--- config.mk ---
export PLATFORM = ihp-sg13g2
export DESIGN_NAME = counter_cmd_seq
export DESIGN_NICKNAME = d
export VERILOG_FILES = /design/src/rtl/counter_cmd_seq_pkg.sv /design/src/rtl/cmd_fifo.sv /design/src/rtl/counter_cmd_seq.sv
export SDC_FILE = /design/constraint.sdc
export NUM_CORES = 1
export LEC_CHECK = 0
export BUFFER_PORTS_ARGS = -buffer_cell sg13g2_buf_1
export CAP_MARGIN = 20
export CORE_MARGIN = 20
export CORE_UTILIZATION = 53
export CTS_CLUSTER_DIAMETER = 150
export DETAILED_ROUTE_END_ITERATION = 10
export PLACE_DENSITY_LB_ADDON = 0.2
export SYNTH_ARGS = -nofsm -noshare
export SYNTH_HDL_FRONTEND = slang
export SYNTH_SLANG_ARGS = --single-unit
--- constraint.sdc ---
create_clock -name clk -period 1.2 [get_ports clk]
set_clock_uncertainty 0.2 [all_clocks]
set_input_delay 0.18 -clock clk [delete_from_list [all_inputs] [get_ports clk]]
set_output_delay 0.18 -clock clk [all_outputs]
set_load 0.02 [all_outputs]
--- src/rtl/counter_cmd_seq_pkg.sv ---
// Shared definitions for the command sequencer: counter mode codes and FSM states.
`ifndef COUNTER_CMD_SEQ_PKG_SV
`define COUNTER_CMD_SEQ_PKG_SV

package counter_cmd_seq_pkg;

    // Counter mode codes understood by the downstream counter
    localparam logic [1:0] MODE_UP3  = 2'b00;
    localparam logic [1:0] MODE_DN1  = 2'b01;
    localparam logic [1:0] MODE_UP1  = 2'b10;
    localparam logic [1:0] MODE_LOAD = 2'b11;

    // Sequencer states: waiting for work, or executing a command
    typedef enum logic {
        ST_IDLE = 1'b0,
        ST_RUN  = 1'b1
    } seq_state_t;

endpackage

`endif

--- src/rtl/cmd_fifo.sv ---
// Small synchronous command FIFO with registered occupancy count.
// Pointers wrap naturally because DEPTH is a power of two.
module cmd_fifo #(
    parameter int DEPTH = 4,
    parameter int WIDTH = 10
) (
    input  logic                     clk,
    input  logic                     reset_L,
    input  logic                     push,
    input  logic [WIDTH-1:0]         push_data,
    input  logic                     pop,
    output logic [WIDTH-1:0]         head,
    output logic [$clog2(DEPTH):0]   count,
    output logic                     full,
    output logic                     empty
);

    localparam int AW = $clog2(DEPTH);
    localparam logic [AW-1:0] PTR_ONE  = AW'(1);
    localparam logic [AW:0]   CNT_ONE  = (AW + 1)'(1);
    localparam logic [AW:0]   CNT_FULL = (AW + 1)'(DEPTH);

    logic [WIDTH-1:0] mem [DEPTH];
    logic [AW-1:0]    wr_ptr;
    logic [AW-1:0]    rd_ptr;
    logic             do_push;
    logic             do_pop;

    assign full    = (count == CNT_FULL);
    assign empty   = (count == '0);
    assign do_push = push && !full;
    assign do_pop  = pop && !empty;
    assign head    = mem[rd_ptr];

    // Storage array; contents need no reset since count gates every read
    always_ff @(posedge clk) begin
        if (do_push) begin
            mem[wr_ptr] <= push_data;
        end
    end

    // Pointer and occupancy bookkeeping; simultaneous push and pop leaves count unchanged
    always_ff @(posedge clk or negedge reset_L) begin
        if (!reset_L) begin
            wr_ptr <= '0;
            rd_ptr <= '0;
            count  <= '0;
        end else begin
            if (do_push) begin
                wr_ptr <= wr_ptr + PTR_ONE;
            end
            if (do_pop) begin
                rd_ptr <= rd_ptr + PTR_ONE;
            end
            case ({do_push, do_pop})
                2'b10:   count <= count + CNT_ONE;
                2'b01:   count <= count - CNT_ONE;
                default: count <= count;
            endcase
        end
    end

endmodule

--- src/rtl/counter_cmd_seq.sv ---
// Command sequencer: queues {mode, data, len} commands and plays each one onto
// the counter control lines for len+1 cycles, chaining queued commands with no gap.
module counter_cmd_seq
    import counter_cmd_seq_pkg::*;
#(
    parameter int DEPTH = 4,
    parameter int LEN_W = 4
) (
    input  logic                     clk,
    input  logic                     reset_L,
    input  logic                     cmd_valid,
    output logic                     cmd_ready,
    input  logic [1:0]               cmd_mode,
    input  logic [3:0]               cmd_data,
    input  logic [LEN_W-1:0]         cmd_len,
    output logic                     enable,
    output logic [1:0]               mode,
    output logic [3:0]               D,
    output logic                     last,
    output logic                     busy,
    output logic [$clog2(DEPTH):0]   fifo_count
);

    localparam int FW = 2 + 4 + LEN_W;
    localparam logic [LEN_W-1:0] LEN_ONE = LEN_W'(1);

    seq_state_t       state;
    seq_state_t       state_next;
    logic             enable_next;
    logic [1:0]       mode_next;
    logic [3:0]       d_next;
    logic [LEN_W-1:0] remain;
    logic [LEN_W-1:0] remain_next;

    logic             push;
    logic             pop;
    logic             fifo_full;
    logic             fifo_empty;
    logic [FW-1:0]    fifo_head;
    logic [1:0]       head_mode;
    logic [3:0]       head_data;
    logic [LEN_W-1:0] head_len;

    // Ready depends only on the registered FIFO count, never on cmd_valid
    assign cmd_ready = !fifo_full;
    assign push      = cmd_valid && cmd_ready;
    assign {head_mode, head_data, head_len} = fifo_head;

    cmd_fifo #(
        .DEPTH (DEPTH),
        .WIDTH (FW)
    ) u_fifo (
        .clk       (clk),
        .reset_L   (reset_L),
        .push      (push),
        .push_data ({cmd_mode, cmd_data, cmd_len}),
        .pop       (pop),
        .head      (fifo_head),
        .count     (fifo_count),
        .full      (fifo_full),
        .empty     (fifo_empty)
    );

    assign busy = (state == ST_RUN);
    assign last = (state == ST_RUN) && (remain == '0);

    // Next-state decode: pop and load when idle or finishing, otherwise count down
    always_comb begin
        state_next  = state;
        enable_next = enable;
        mode_next   = mode;
        d_next      = D;
        remain_next = remain;
        pop         = 1'b0;
        case (state)
            ST_IDLE: begin
                if (!fifo_empty) begin
                    pop         = 1'b1;
                    state_next  = ST_RUN;
                    enable_next = 1'b1;
                    mode_next   = head_mode;
                    d_next      = head_data;
                    remain_next = head_len;
                end
            end
            ST_RUN: begin
                if (remain == '0) begin
                    if (!fifo_empty) begin
                        pop         = 1'b1;
                        enable_next = 1'b1;
                        mode_next   = head_mode;
                        d_next      = head_data;
                        remain_next = head_len;
                    end else begin
                        state_next  = ST_IDLE;
                        enable_next = 1'b0;
                        mode_next   = MODE_UP3;
                        d_next      = 4'h0;
                        remain_next = '0;
                    end
                end else begin
                    remain_next = remain - LEN_ONE;
                end
            end
            default: begin
                state_next  = ST_IDLE;
                enable_next = 1'b0;
                mode_next   = MODE_UP3;
                d_next      = 4'h0;
                remain_next = '0;
            end
        endcase
    end

    // State and counter-control registers; reset drops everything to idle at once
    always_ff @(posedge clk or negedge reset_L) begin
        if (!reset_L) begin
            state  <= ST_IDLE;
            enable <= 1'b0;
            mode   <= MODE_UP3;
            D      <= 4'h0;
            remain <= '0;
        end else begin
            state  <= state_next;
            enable <= enable_next;
            mode   <= mode_next;
            D      <= d_next;
            remain <= remain_next;
        end
    end

endmodule
==> qor.csv, run 1 <==
stage,metric,value,unit
sta,Final Slew Violations,0,
sta,Slew @ Worst Pin,191,ps
die,tap cells,0,
cells_and_area,most frequent cells in the layout,"56 x buf_1, 52 x dfrbpq_1, 41 x mux2_1, 40 x tiehi, 26 x buf_8",
synthesis,Synth area leader,dfrbpq_1,
sta,final hold violations,0,
cells_and_area,final instance area,6870,um^2
detailed_routing,Post-Route WL,9.53,mm
detailed_routing,Metal2 wire length,5.52,mm
sta,fin crit share,1.09,
clock_tree,CTS buffer count,17,
synthesis,syn avg cell area,23.2,um^2
cells_and_area,Final Util,0.743,
die,die width,138,um
outcome,failing checks,"max-fanout violations, negative setup slack",
cells_and_area,"commonest non-fill, non-tap cell in the layout",buf_1,
cells_and_area,diode count,0,
sta,setup TNS,-196,ps
global_route,Metal2 Track Usage GR,0.182,
die,IO Pins,26,
synthesis,Yosys reg bits,59,
sta,max-fanout violation count,1,
sta,timing-limited maximum frequency,0.768,GHz
synthesis,Unique masters post-synth,32,
placed_design,Placed Area,5840,um^2
placed_design,Port Buffers,25,
pwr,LEAKAGE,209,nW
global_route,initial antenna violation count,0,
die,core area,9250,um^2
outcome,outcome,"complete, but fails checks",
sta,final setup margin,-102,ps
detailed_routing,Metal4 WL post-DR,76,um
setup_path,Critical Path Max Stage Delay,230,ps
clock_tree,Worst-Skew Late Latency,330,ps
synthesis,Synth area leaders,"dfrbpq_1 57%, mux2_1 15%, mux4_1 7.5%",
setup_path,WP data arrival,920,ps
global_route,largest net degree at the start of global routing,17,
detailed_routing,DRT antenna net count,0,
detailed_routing,Metal3 WL,3.92,mm
cells_and_area,layout cell share with drive strength beyond 1,0.188,
clock_tree,clk slew on worst S/H paths,30,ps
die,# rows,25,
global_route,grt Metal4 use,0,
clock_tree,Clock Sinks,59,
setup_path,cell at the slowest stage of the critical path,or4_1,
synthesis,Netlist Area Pre-Place,5110,um^2
detailed_routing,Initial DRC Count,119,
global_route,grt Metal3 use,0.104,
cells_and_area,Synth-to-Final Area Change,34.6,%
clock_tree,TritonCTS clock tree,built,
synthesis,sequential area share after synthesis,0.566,
clock_tree,H-tree levels,4,
clock_tree,Clock Tree Buf Depth,2,
global_route,GRT busiest layer,Metal2,
pwr,Max VDD drop,11.3,mV
setup_path,Setup crit end kind,primary output,
setup_path,"CP delay by family, top",simple AND/OR/NAND/NOR gates,
synthesis,ys flop type,dfrbpq_1,
sta,Setup Viol. Count Final,7,
detailed_routing,vias after detailed routing,2146,
detailed_routing,DR vias/cell,5.77,
setup_path,"Critical Path, Cell by Cell","or4_1, nor2_2, buf_8",
sta,fin crit period,1300,ps
pwr,Cell Pwr Density,1370,nW/um^2
global_route,GRT Residual Overflow,0,
global_route,overall global routing resource usage,0.0692,
global_route,number of global-route vias before repair,2280,
setup_path,Setup CP Type,flip-flop to primary output,
die,Die Area,19100,um^2
detailed_routing,Post-route DRC,0,
synthesis,post-synth top area share,0.566,
placed_design,gpl congestion,0.475,
job,number of max-cap violations,0,
die,die height,138,um
detailed_routing,routed len/inst,25.6,um
setup_path,critical path startpoint category,flip-flop,
setup_path,Worst Path Required,820,ps
die,Initial Util,0.552,
global_route,first-pass GRT wire length,14.6,mm
detailed_routing,drt pass-1 iters,4,
synthesis,Post-Syn Instances,220,
pwr,Total Power,9.44,mW
synthesis,yosys warns,1,
hold_path,Worst Hold Class,primary input to flip-flop,
setup_path,CP Max Fanout,2,
clock_tree,root buf cell,buf_4,
cells_and_area,Fillers,372,
cells_and_area,Layout Nets,372,
setup_path,Crit path buffers/inverters,1,
sta,RSZ-0062 raised after global routing,yes,
sta,relative slew slack,0.924,
placed_design,post-detail-place hpwl,6.50,mm
## cell usage after synthesis (all sizes together) (2+ instances only)
cell	n
o21ai	16
mux2	41
dfrbpq	59
nand3	12
nor2b	8
a21o	2
nor2	9
nand2b	2
a22oi	8
a221oi	2
nand2	9
nor3	3
and4	2
inv	6
mux4	10
nor4	2
nand4	2
buf	13
a21oi	4
xnor2	3
## area by class of cell
type | count | area [um^2] | share of cell area
sequential | 59 | 2900 | 0.422
multi-input combinational | 141 | 2040 | 0.296
timing repair buffer | 94 | 1110 | 0.162
clock buffer | 27 | 464 | 0.0676
tie | 40 | 290 | 0.0422
inverter | 6 | 39.9 | 0.00581
clock inverter | 5 | 27.2 | 0.00396
## sequential cells by signal, indices dropped and copies added, names as in the netlist
register and cells:
enable 1, u_fifo.mem 40, u_fifo.count 3, u_fifo.rd_ptr 2, remain 4, u_fifo.wr_ptr 2
D 4, busy 1, mode 2
## repair_timing
item,4_1_cts,5_1_grt
setup buffers,7,7
endpoints found under the hold margin,45,0
resized for setup,23,17
hold buffers,12,0
pin swaps,4,7
endpoints found under the setup margin,15,53
## through the flow
step                worst slack, ps  hold WS [ps]  instances
floorplan                     -24.8          77.0        259
global placement              -41.3          96.7        316
detailed placement            -46.4           105        316
CTS                           -78.4          59.6        367
global route                   -156          81.7        372
finish                         -102          72.2        372
## logic make-up (layout without fill, tap and decap cells)
family | Yosys count | after routing | synth area share
AND/OR/NAND/NOR | 54 | 54 | 0.101
multiplexers | 51 | 51 | 0.220
other | 1 | 40 | 0.00142
AO/OA/AOI/OAI | 32 | 32 | 0.0632
buffers and inverters | 19 | 132 | 0.0366
XOR/XNOR | 4 | 4 | 0.0114
flip-flops | 59 | 59 | 0.566
## path summary, 6_finish.rpt
kind | endpoint | slack [ps] | depth (start not counted) | start
worst max-delay path | last | -100 | 3 | remain[1]
worst min-delay path | u_fifo.count[1] | 70 | 5 | cmd_valid
worst max register to register | enable | -20 | 6 | remain[1]
worst min register to register | u_fifo.mem[0][3] | 120 | 1 | u_fifo.mem[0][3]
max in group asynchronous | D[3] | 260 | 3 | reset_L
min in group asynchronous | u_fifo.rd_ptr[0] | 310 | 2 | reset_L
## report_power, final
group / switching [mW] / internal (mW)
Sequential: 0.398 / 4.05
Combinational: 1.40 / 1.90
Clock: 0.599 / 1.11
## worst register-to-register path, stage delays in order (launching register included)
cell      delay [ps]
dfrbpq_2         190
or4_1            230
buf_1            110
nor2_2           100
buf_2            120
a21oi_1           40
a22oi_1           90
## per-layer routing
metal | share of wire | vias up
Metal4 | 0.0080 | 4
Metal1 | - | 1120
Metal3 | 0.41 | 26
Metal2 | 0.58 | 996
Metal5 | 0.0013 | -
Power figures use the tool's default switching activity.
==> run 2: changes to the inputs <==
Settings changed: CORE_UTILIZATION 53 to 37.
==> qor.csv, run 2 (synthesis gave the netlist of run 1 again) <==
stage,metric,value,unit
cells_and_area,max FFs per register,40,
placed_design,gpl congestion,0.474,
die,IO Pins,26,
pwr,clock network power share,0.182,
hold_path,Worst Hold Class,primary input to asynchronous set/reset pin,
die,Initial Util,0.385,
setup_path,reg2reg setup slack,-50,ps
pwr,Max VDD drop,21.1,mV
die,# rows,30,
setup_path,"most used cell, CP",buf_8,
detailed_routing,DR vias/cell,5.71,
die,die width,157,um
global_route,initial antenna violation count,0,
cells_and_area,Layout Nets,374,
pwr,Total Power,9.37,mW
setup_path,Setup CP Type,flip-flop to primary output,
global_route,first-pass GRT wire length,14.7,mm
global_route,GRT Residual Overflow,0,
setup_path,CP Max Fanout,2,
setup_path,critical path startpoint category,flip-flop,
sta,max-fanout violation count,1,
setup_path,WP data arrival,980,ps
die,core area,13300,um^2
clock_tree,CTS buffer count,17,
die,die height,157,um
die,Die Area,24800,um^2
placed_design,Port Buffers,25,
placed_design,Place WS,-36.4,ps
pwr,LEAKAGE,450,nW
cells_and_area,Synth-to-Final Area Change,33.3,%
global_route,overall global routing resource usage,0.0548,
setup_path,FF-to-FF path depth,8,
setup_path,reg2reg end,u_fifo.count[0],
cells_and_area,"Cell Count, Final, Fillers Out",374,
setup_path,Critical Path Max Stage Delay,240,ps
sta,fin crit period,1360,ps
detailed_routing,vias after detailed routing,2136,
detailed_routing,routed len/inst,25.7,um
setup_path,Setup crit end kind,primary output,
cells_and_area,diode count,0,
cells_and_area,"Most flops, register",u_fifo.mem,
clock_tree,TritonCTS clock tree,built,
setup_path,Crit path buffers/inverters,2,
outcome,outcome,"complete, but fails checks",
detailed_routing,Post-Route WL,9.60,mm
job,number of max-cap violations,0,
cells_and_area,"commonest non-fill, non-tap cell in the layout",buf_1,
detailed_routing,Initial DRC Count,87,
clock_tree,root buf cell,buf_4,
pwr,P_sw,2.38,mW
sta,final hold violations,0,
outcome,failing checks,"max-fanout violations, negative setup slack",
pwr,P_int,6.99,mW
cells_and_area,most frequent cells in the layout,"65 x buf_1, 55 x dfrbpq_1, 41 x mux2_1, 40 x tiehi, 26 x buf_8",
sta,Final Slew Violations,0,
clock_tree,clk slew on worst S/H paths,30,ps
placed_design,post-detail-place hpwl,6.81,mm
setup_path,launching point of the worst reg2reg path,remain[3],
clock_tree,Worst-Skew Late Latency,330,ps
sta,Setup Viol. Count Final,17,
cells_and_area,biggest regs,"u_fifo.mem: 40 flops, D: 4 flops, remain: 4 flops",
cells_and_area,layout cell share with drive strength beyond 1,0.166,
detailed_routing,Post-route DRC,0,
clock_tree,Clock Tree Buf Depth,2,
die,tap cells,0,
sta,timing-limited maximum frequency,0.734,GHz
pwr,Comb pwr share,0.346,
setup_path,Worst Path Required,820,ps
pwr,sw frac,0.254,
global_route,largest net degree at the start of global routing,17,
pwr,Cell Pwr Density,1380,nW/um^2
setup_path,"CP delay by family, top",simple AND/OR/NAND/NOR gates,
sta,relative slew slack,0.898,
sta,Slew @ Worst Pin,256,ps
sta,final setup margin,-163,ps
clock_tree,H-tree levels,4,
setup_path,number of cells on the critical path,4,
placed_design,# placed instances,316,
setup_path,cell at the slowest stage of the critical path,or4_1,
sta,fin crit share,1.14,
pwr,sequential share of power,0.471,
clock_tree,Clock Sinks,59,
sta,RSZ-0062 raised after global routing,yes,
setup_path,"Critical Path, Cell by Cell","or4_1, buf_8, nor2_2, buf_8",
global_route,number of global-route vias before repair,2232,
detailed_routing,DRT antenna net count,0,
detailed_routing,drt pass-1 iters,4,
-- run 2: metal layers --
layer   global-route usage  part of all wire  wire (um)
Metal2               0.131              0.52       5000
Metal3              0.0910              0.45       4310
Metal4             0.00169             0.030        285
Metal5                   0                 0          0
-- run 2: how the worst max path moves through the flow --
stage                             endpoint  slack [ps]            start
final                                 last        -160        remain[3]
after global routing                  last        -230        remain[0]
after floorplan           u_fifo.mem[3][0]         -20  u_fifo.count[0]
after CTS                             last        -170        remain[1]
after global placement    u_fifo.mem[0][6]         -40        cmd_valid
after detailed placement  u_fifo.mem[2][5]         -40        cmd_valid
-- run 2: power groups by stage --
stage                     clock network (mW)  logic [mW]  registers, mW
after floorplan                            0        1.98           4.43
after global placement                     0        2.82           4.43
after detailed placement                   0        2.85           4.44
after CTS                               1.74        3.00           4.42
after global routing                    1.83        3.52           4.49
final                                   1.71        3.24           4.42
-- run 2: worst register-to-register path: stages, from the launching register on --
cell      delay (ps)
dfrbpq_1         170
or4_1            240
buf_8             90
buf_1             70
buf_4             90
nand2_2           60
buf_1             70
a21o_1            90
o21ai_1           60
-- run 2: what timing repair did --
item | in CTS | in global routing
setup endpoints to repair | 5 | 61
pin swaps | 5 | 8
cloned | 0 | 0
setup buffers | 4 | 14
resized for setup | 12 | 21
hold endpoints to repair | 40 | 0
hold buffers | 10 | 0
-- run 2: layout make-up --
class	instances	area, um^2
repair buffers	96	1050
tie cells	40	290
fillers	748	6470
clock buffers	27	464
flip-flops and latches	59	2900
inverters	6	39.9
clock inverters	5	27.2
multi-input cells	141	2040
-- run 2: metrics by stage --
step           area [um^2]  utilization  TNS [ps]  hold slack [ps]
6_report              6810        0.513      -501             46.3
3_5_place_dp          5860        0.441      -395              109
2_1_floorplan         5400            -      -497             77.0
3_3_place_gp          5860        0.441      -291              102
5_1_grt               6810        0.513     -3050             69.4
4_1_cts               6600        0.497      -471             12.9
==> run 3: changes to the inputs <==
Settings changed: SKIP_LAST_GASP set to 1.
==> qor.csv, run 3 (synthesis gave the netlist of run 1 again) <==
stage,metric,value,unit
detailed_routing,Post-Route WL,9.57,mm
cells_and_area,Final Util,0.512,
cells_and_area,"commonest non-fill, non-tap cell in the layout",buf_1,
sta,Final Slew Violations,0,
cells_and_area,diode count,0,
sta,Setup Viol. Count Final,16,
sta,Slew @ Worst Pin,257,ps
hold_path,WHS Path Cells,4,
global_route,number of global-route vias before repair,2234,
sta,fin crit share,1.14,
hold_path,WHS Endpoint,u_fifo.wr_ptr[0],
die,IO Pins,26,
cells_and_area,max FFs per register,40,
placed_design,Place WS,-36.4,ps
cells_and_area,most frequent cells in the layout,"63 x buf_1, 55 x dfrbpq_1, 41 x mux2_1, 40 x tiehi, 26 x buf_8",
setup_path,reg2reg setup slack,-50,ps
die,die height,157,um
detailed_routing,drt pass-1 iters,4,
sta,fin crit period,1360,ps
global_route,first-pass GRT wire length,14.7,mm
cells_and_area,layout cell share with drive strength beyond 1,0.169,
detailed_routing,Metal3 WL,4.33,mm
clock_tree,H-tree levels,4,
clock_tree,Worst-Skew Late Latency,330,ps
setup_path,Setup crit end kind,primary output,
detailed_routing,Metal2 wire length,4.98,mm
global_route,overall global routing resource usage,0.0548,
clock_tree,Clock Sinks,59,
global_route,largest net degree at the start of global routing,17,
sta,final setup margin,-162,ps
hold_path,Worst Hold Class,primary input to flip-flop,
die,Initial Util,0.385,
hold_path,hold_sp,cmd_valid,
clock_tree,CTS buffer count,17,
cells_and_area,"Most flops, register",u_fifo.mem,
detailed_routing,vias after detailed routing,2118,
setup_path,WP data arrival,980,ps
setup_path,Setup CP Type,flip-flop to primary output,
cells_and_area,Layout Nets,373,
sta,final hold violations,0,
die,# rows,30,
placed_design,Port Buffers,25,
die,Die Area,24800,um^2
clock_tree,Clock Tree Buf Depth,2,
cells_and_area,Fillers,751,
detailed_routing,Post-route DRC,0,
sta,setup TNS,-473,ps
global_route,initial antenna violation count,0,
die,die width,157,um
pwr,LEAKAGE,450,nW
global_route,GRT Residual Overflow,0,
clock_tree,clk slew on worst S/H paths,30,ps
placed_design,Placed Area,5860,um^2
clock_tree,TritonCTS clock tree,built,
die,core area,13300,um^2
sta,RSZ-0062 raised after global routing,yes,
outcome,failing checks,"max-fanout violations, negative setup slack",
setup_path,launching point of the worst reg2reg path,remain[3],
cells_and_area,Synth-to-Final Area Change,33.2,%
sta,WHS,44.3,ps
detailed_routing,DRT antenna net count,0,
detailed_routing,Metal4 WL post-DR,256,um
setup_path,reg2reg end,u_fifo.count[0],
job,number of max-cap violations,0,
setup_path,critical path startpoint category,flip-flop,
sta,relative slew slack,0.897,
placed_design,gpl congestion,0.474,
setup_path,Setup crit start,remain[3],
clock_tree,root buf cell,buf_4,
placed_design,post-detail-place hpwl,6.81,mm
outcome,outcome,"complete, but fails checks",
sta,max-fanout violation count,1,
detailed_routing,routed len/inst,25.6,um
setup_path,CP Max Fanout,2,
detailed_routing,DR vias/cell,5.68,
cells_and_area,final instance area,6800,um^2
die,tap cells,0,
setup_path,FF-to-FF path depth,8,
sta,timing-limited maximum frequency,0.734,GHz
pwr,Cell Pwr Density,1380,nW/um^2
setup_path,Worst Path Required,820,ps
pwr,Max VDD drop,21.1,mV
detailed_routing,Initial DRC Count,70,
cells_and_area,biggest regs,"u_fifo.mem: 40 flops, D: 4 flops, remain: 4 flops",
## run 3: what timing repair did
item	4_1_cts	5_1_grt
resized for setup	10	23
hold endpoints to repair	40	0
setup endpoints to repair	5	61
setup buffers	4	13
hold buffers	10	0
pin swaps	2	10
## run 3: worst max path at each step
| stage | end |
|---|---|
| 2_1_floorplan | u_fifo.mem[3][0] |
| 3_3_place_gp | u_fifo.mem[0][6] |
| 3_5_place_dp | u_fifo.mem[2][5] |
| 4_1_cts | last |
| 5_1_grt | last |
| 6_report | last |
## run 3: power by group
| part | switching (mW) | internal, mW |
|---|---|---|
| clock network | 0.602 | 1.11 |
| logic | 1.39 | 1.85 |
| registers | 0.380 | 4.04 |
## run 3: final cells by class
cell class,count,area (um^2),share of cell area
sequential,59,2900,0.426
clock inverter,5,27.2,0.00400
tie,40,290,0.0427
multi-input combinational,141,2040,0.299
timing repair buffer,95,1050,0.154
clock buffer,27,464,0.0683
inverter,6,39.9,0.00587
## run 3: metrics by stage
step / power, mW / instances
after global routing: 9.84 / 373
after global placement: 7.25 / 316
after CTS: 9.16 / 362
after detailed placement: 7.29 / 316
final: 9.37 / 373
after floorplan: 6.41 / 259
## run 3: routing by layer
metal | share of wire | vias up | track usage
Metal2 | 0.52 | 959 | 0.131
Metal5 | 0 | - | 0
Metal3 | 0.45 | 40 | 0.0911
Metal4 | 0.027 | 0 | 0.00169
Metal1 | - | 1119 | -
## run 3: critical path: stages (launching register included)
cell      delay (ps)
dfrbpq_1         170
or4_1            240
buf_8             90
nor2_2            60
buf_8             90
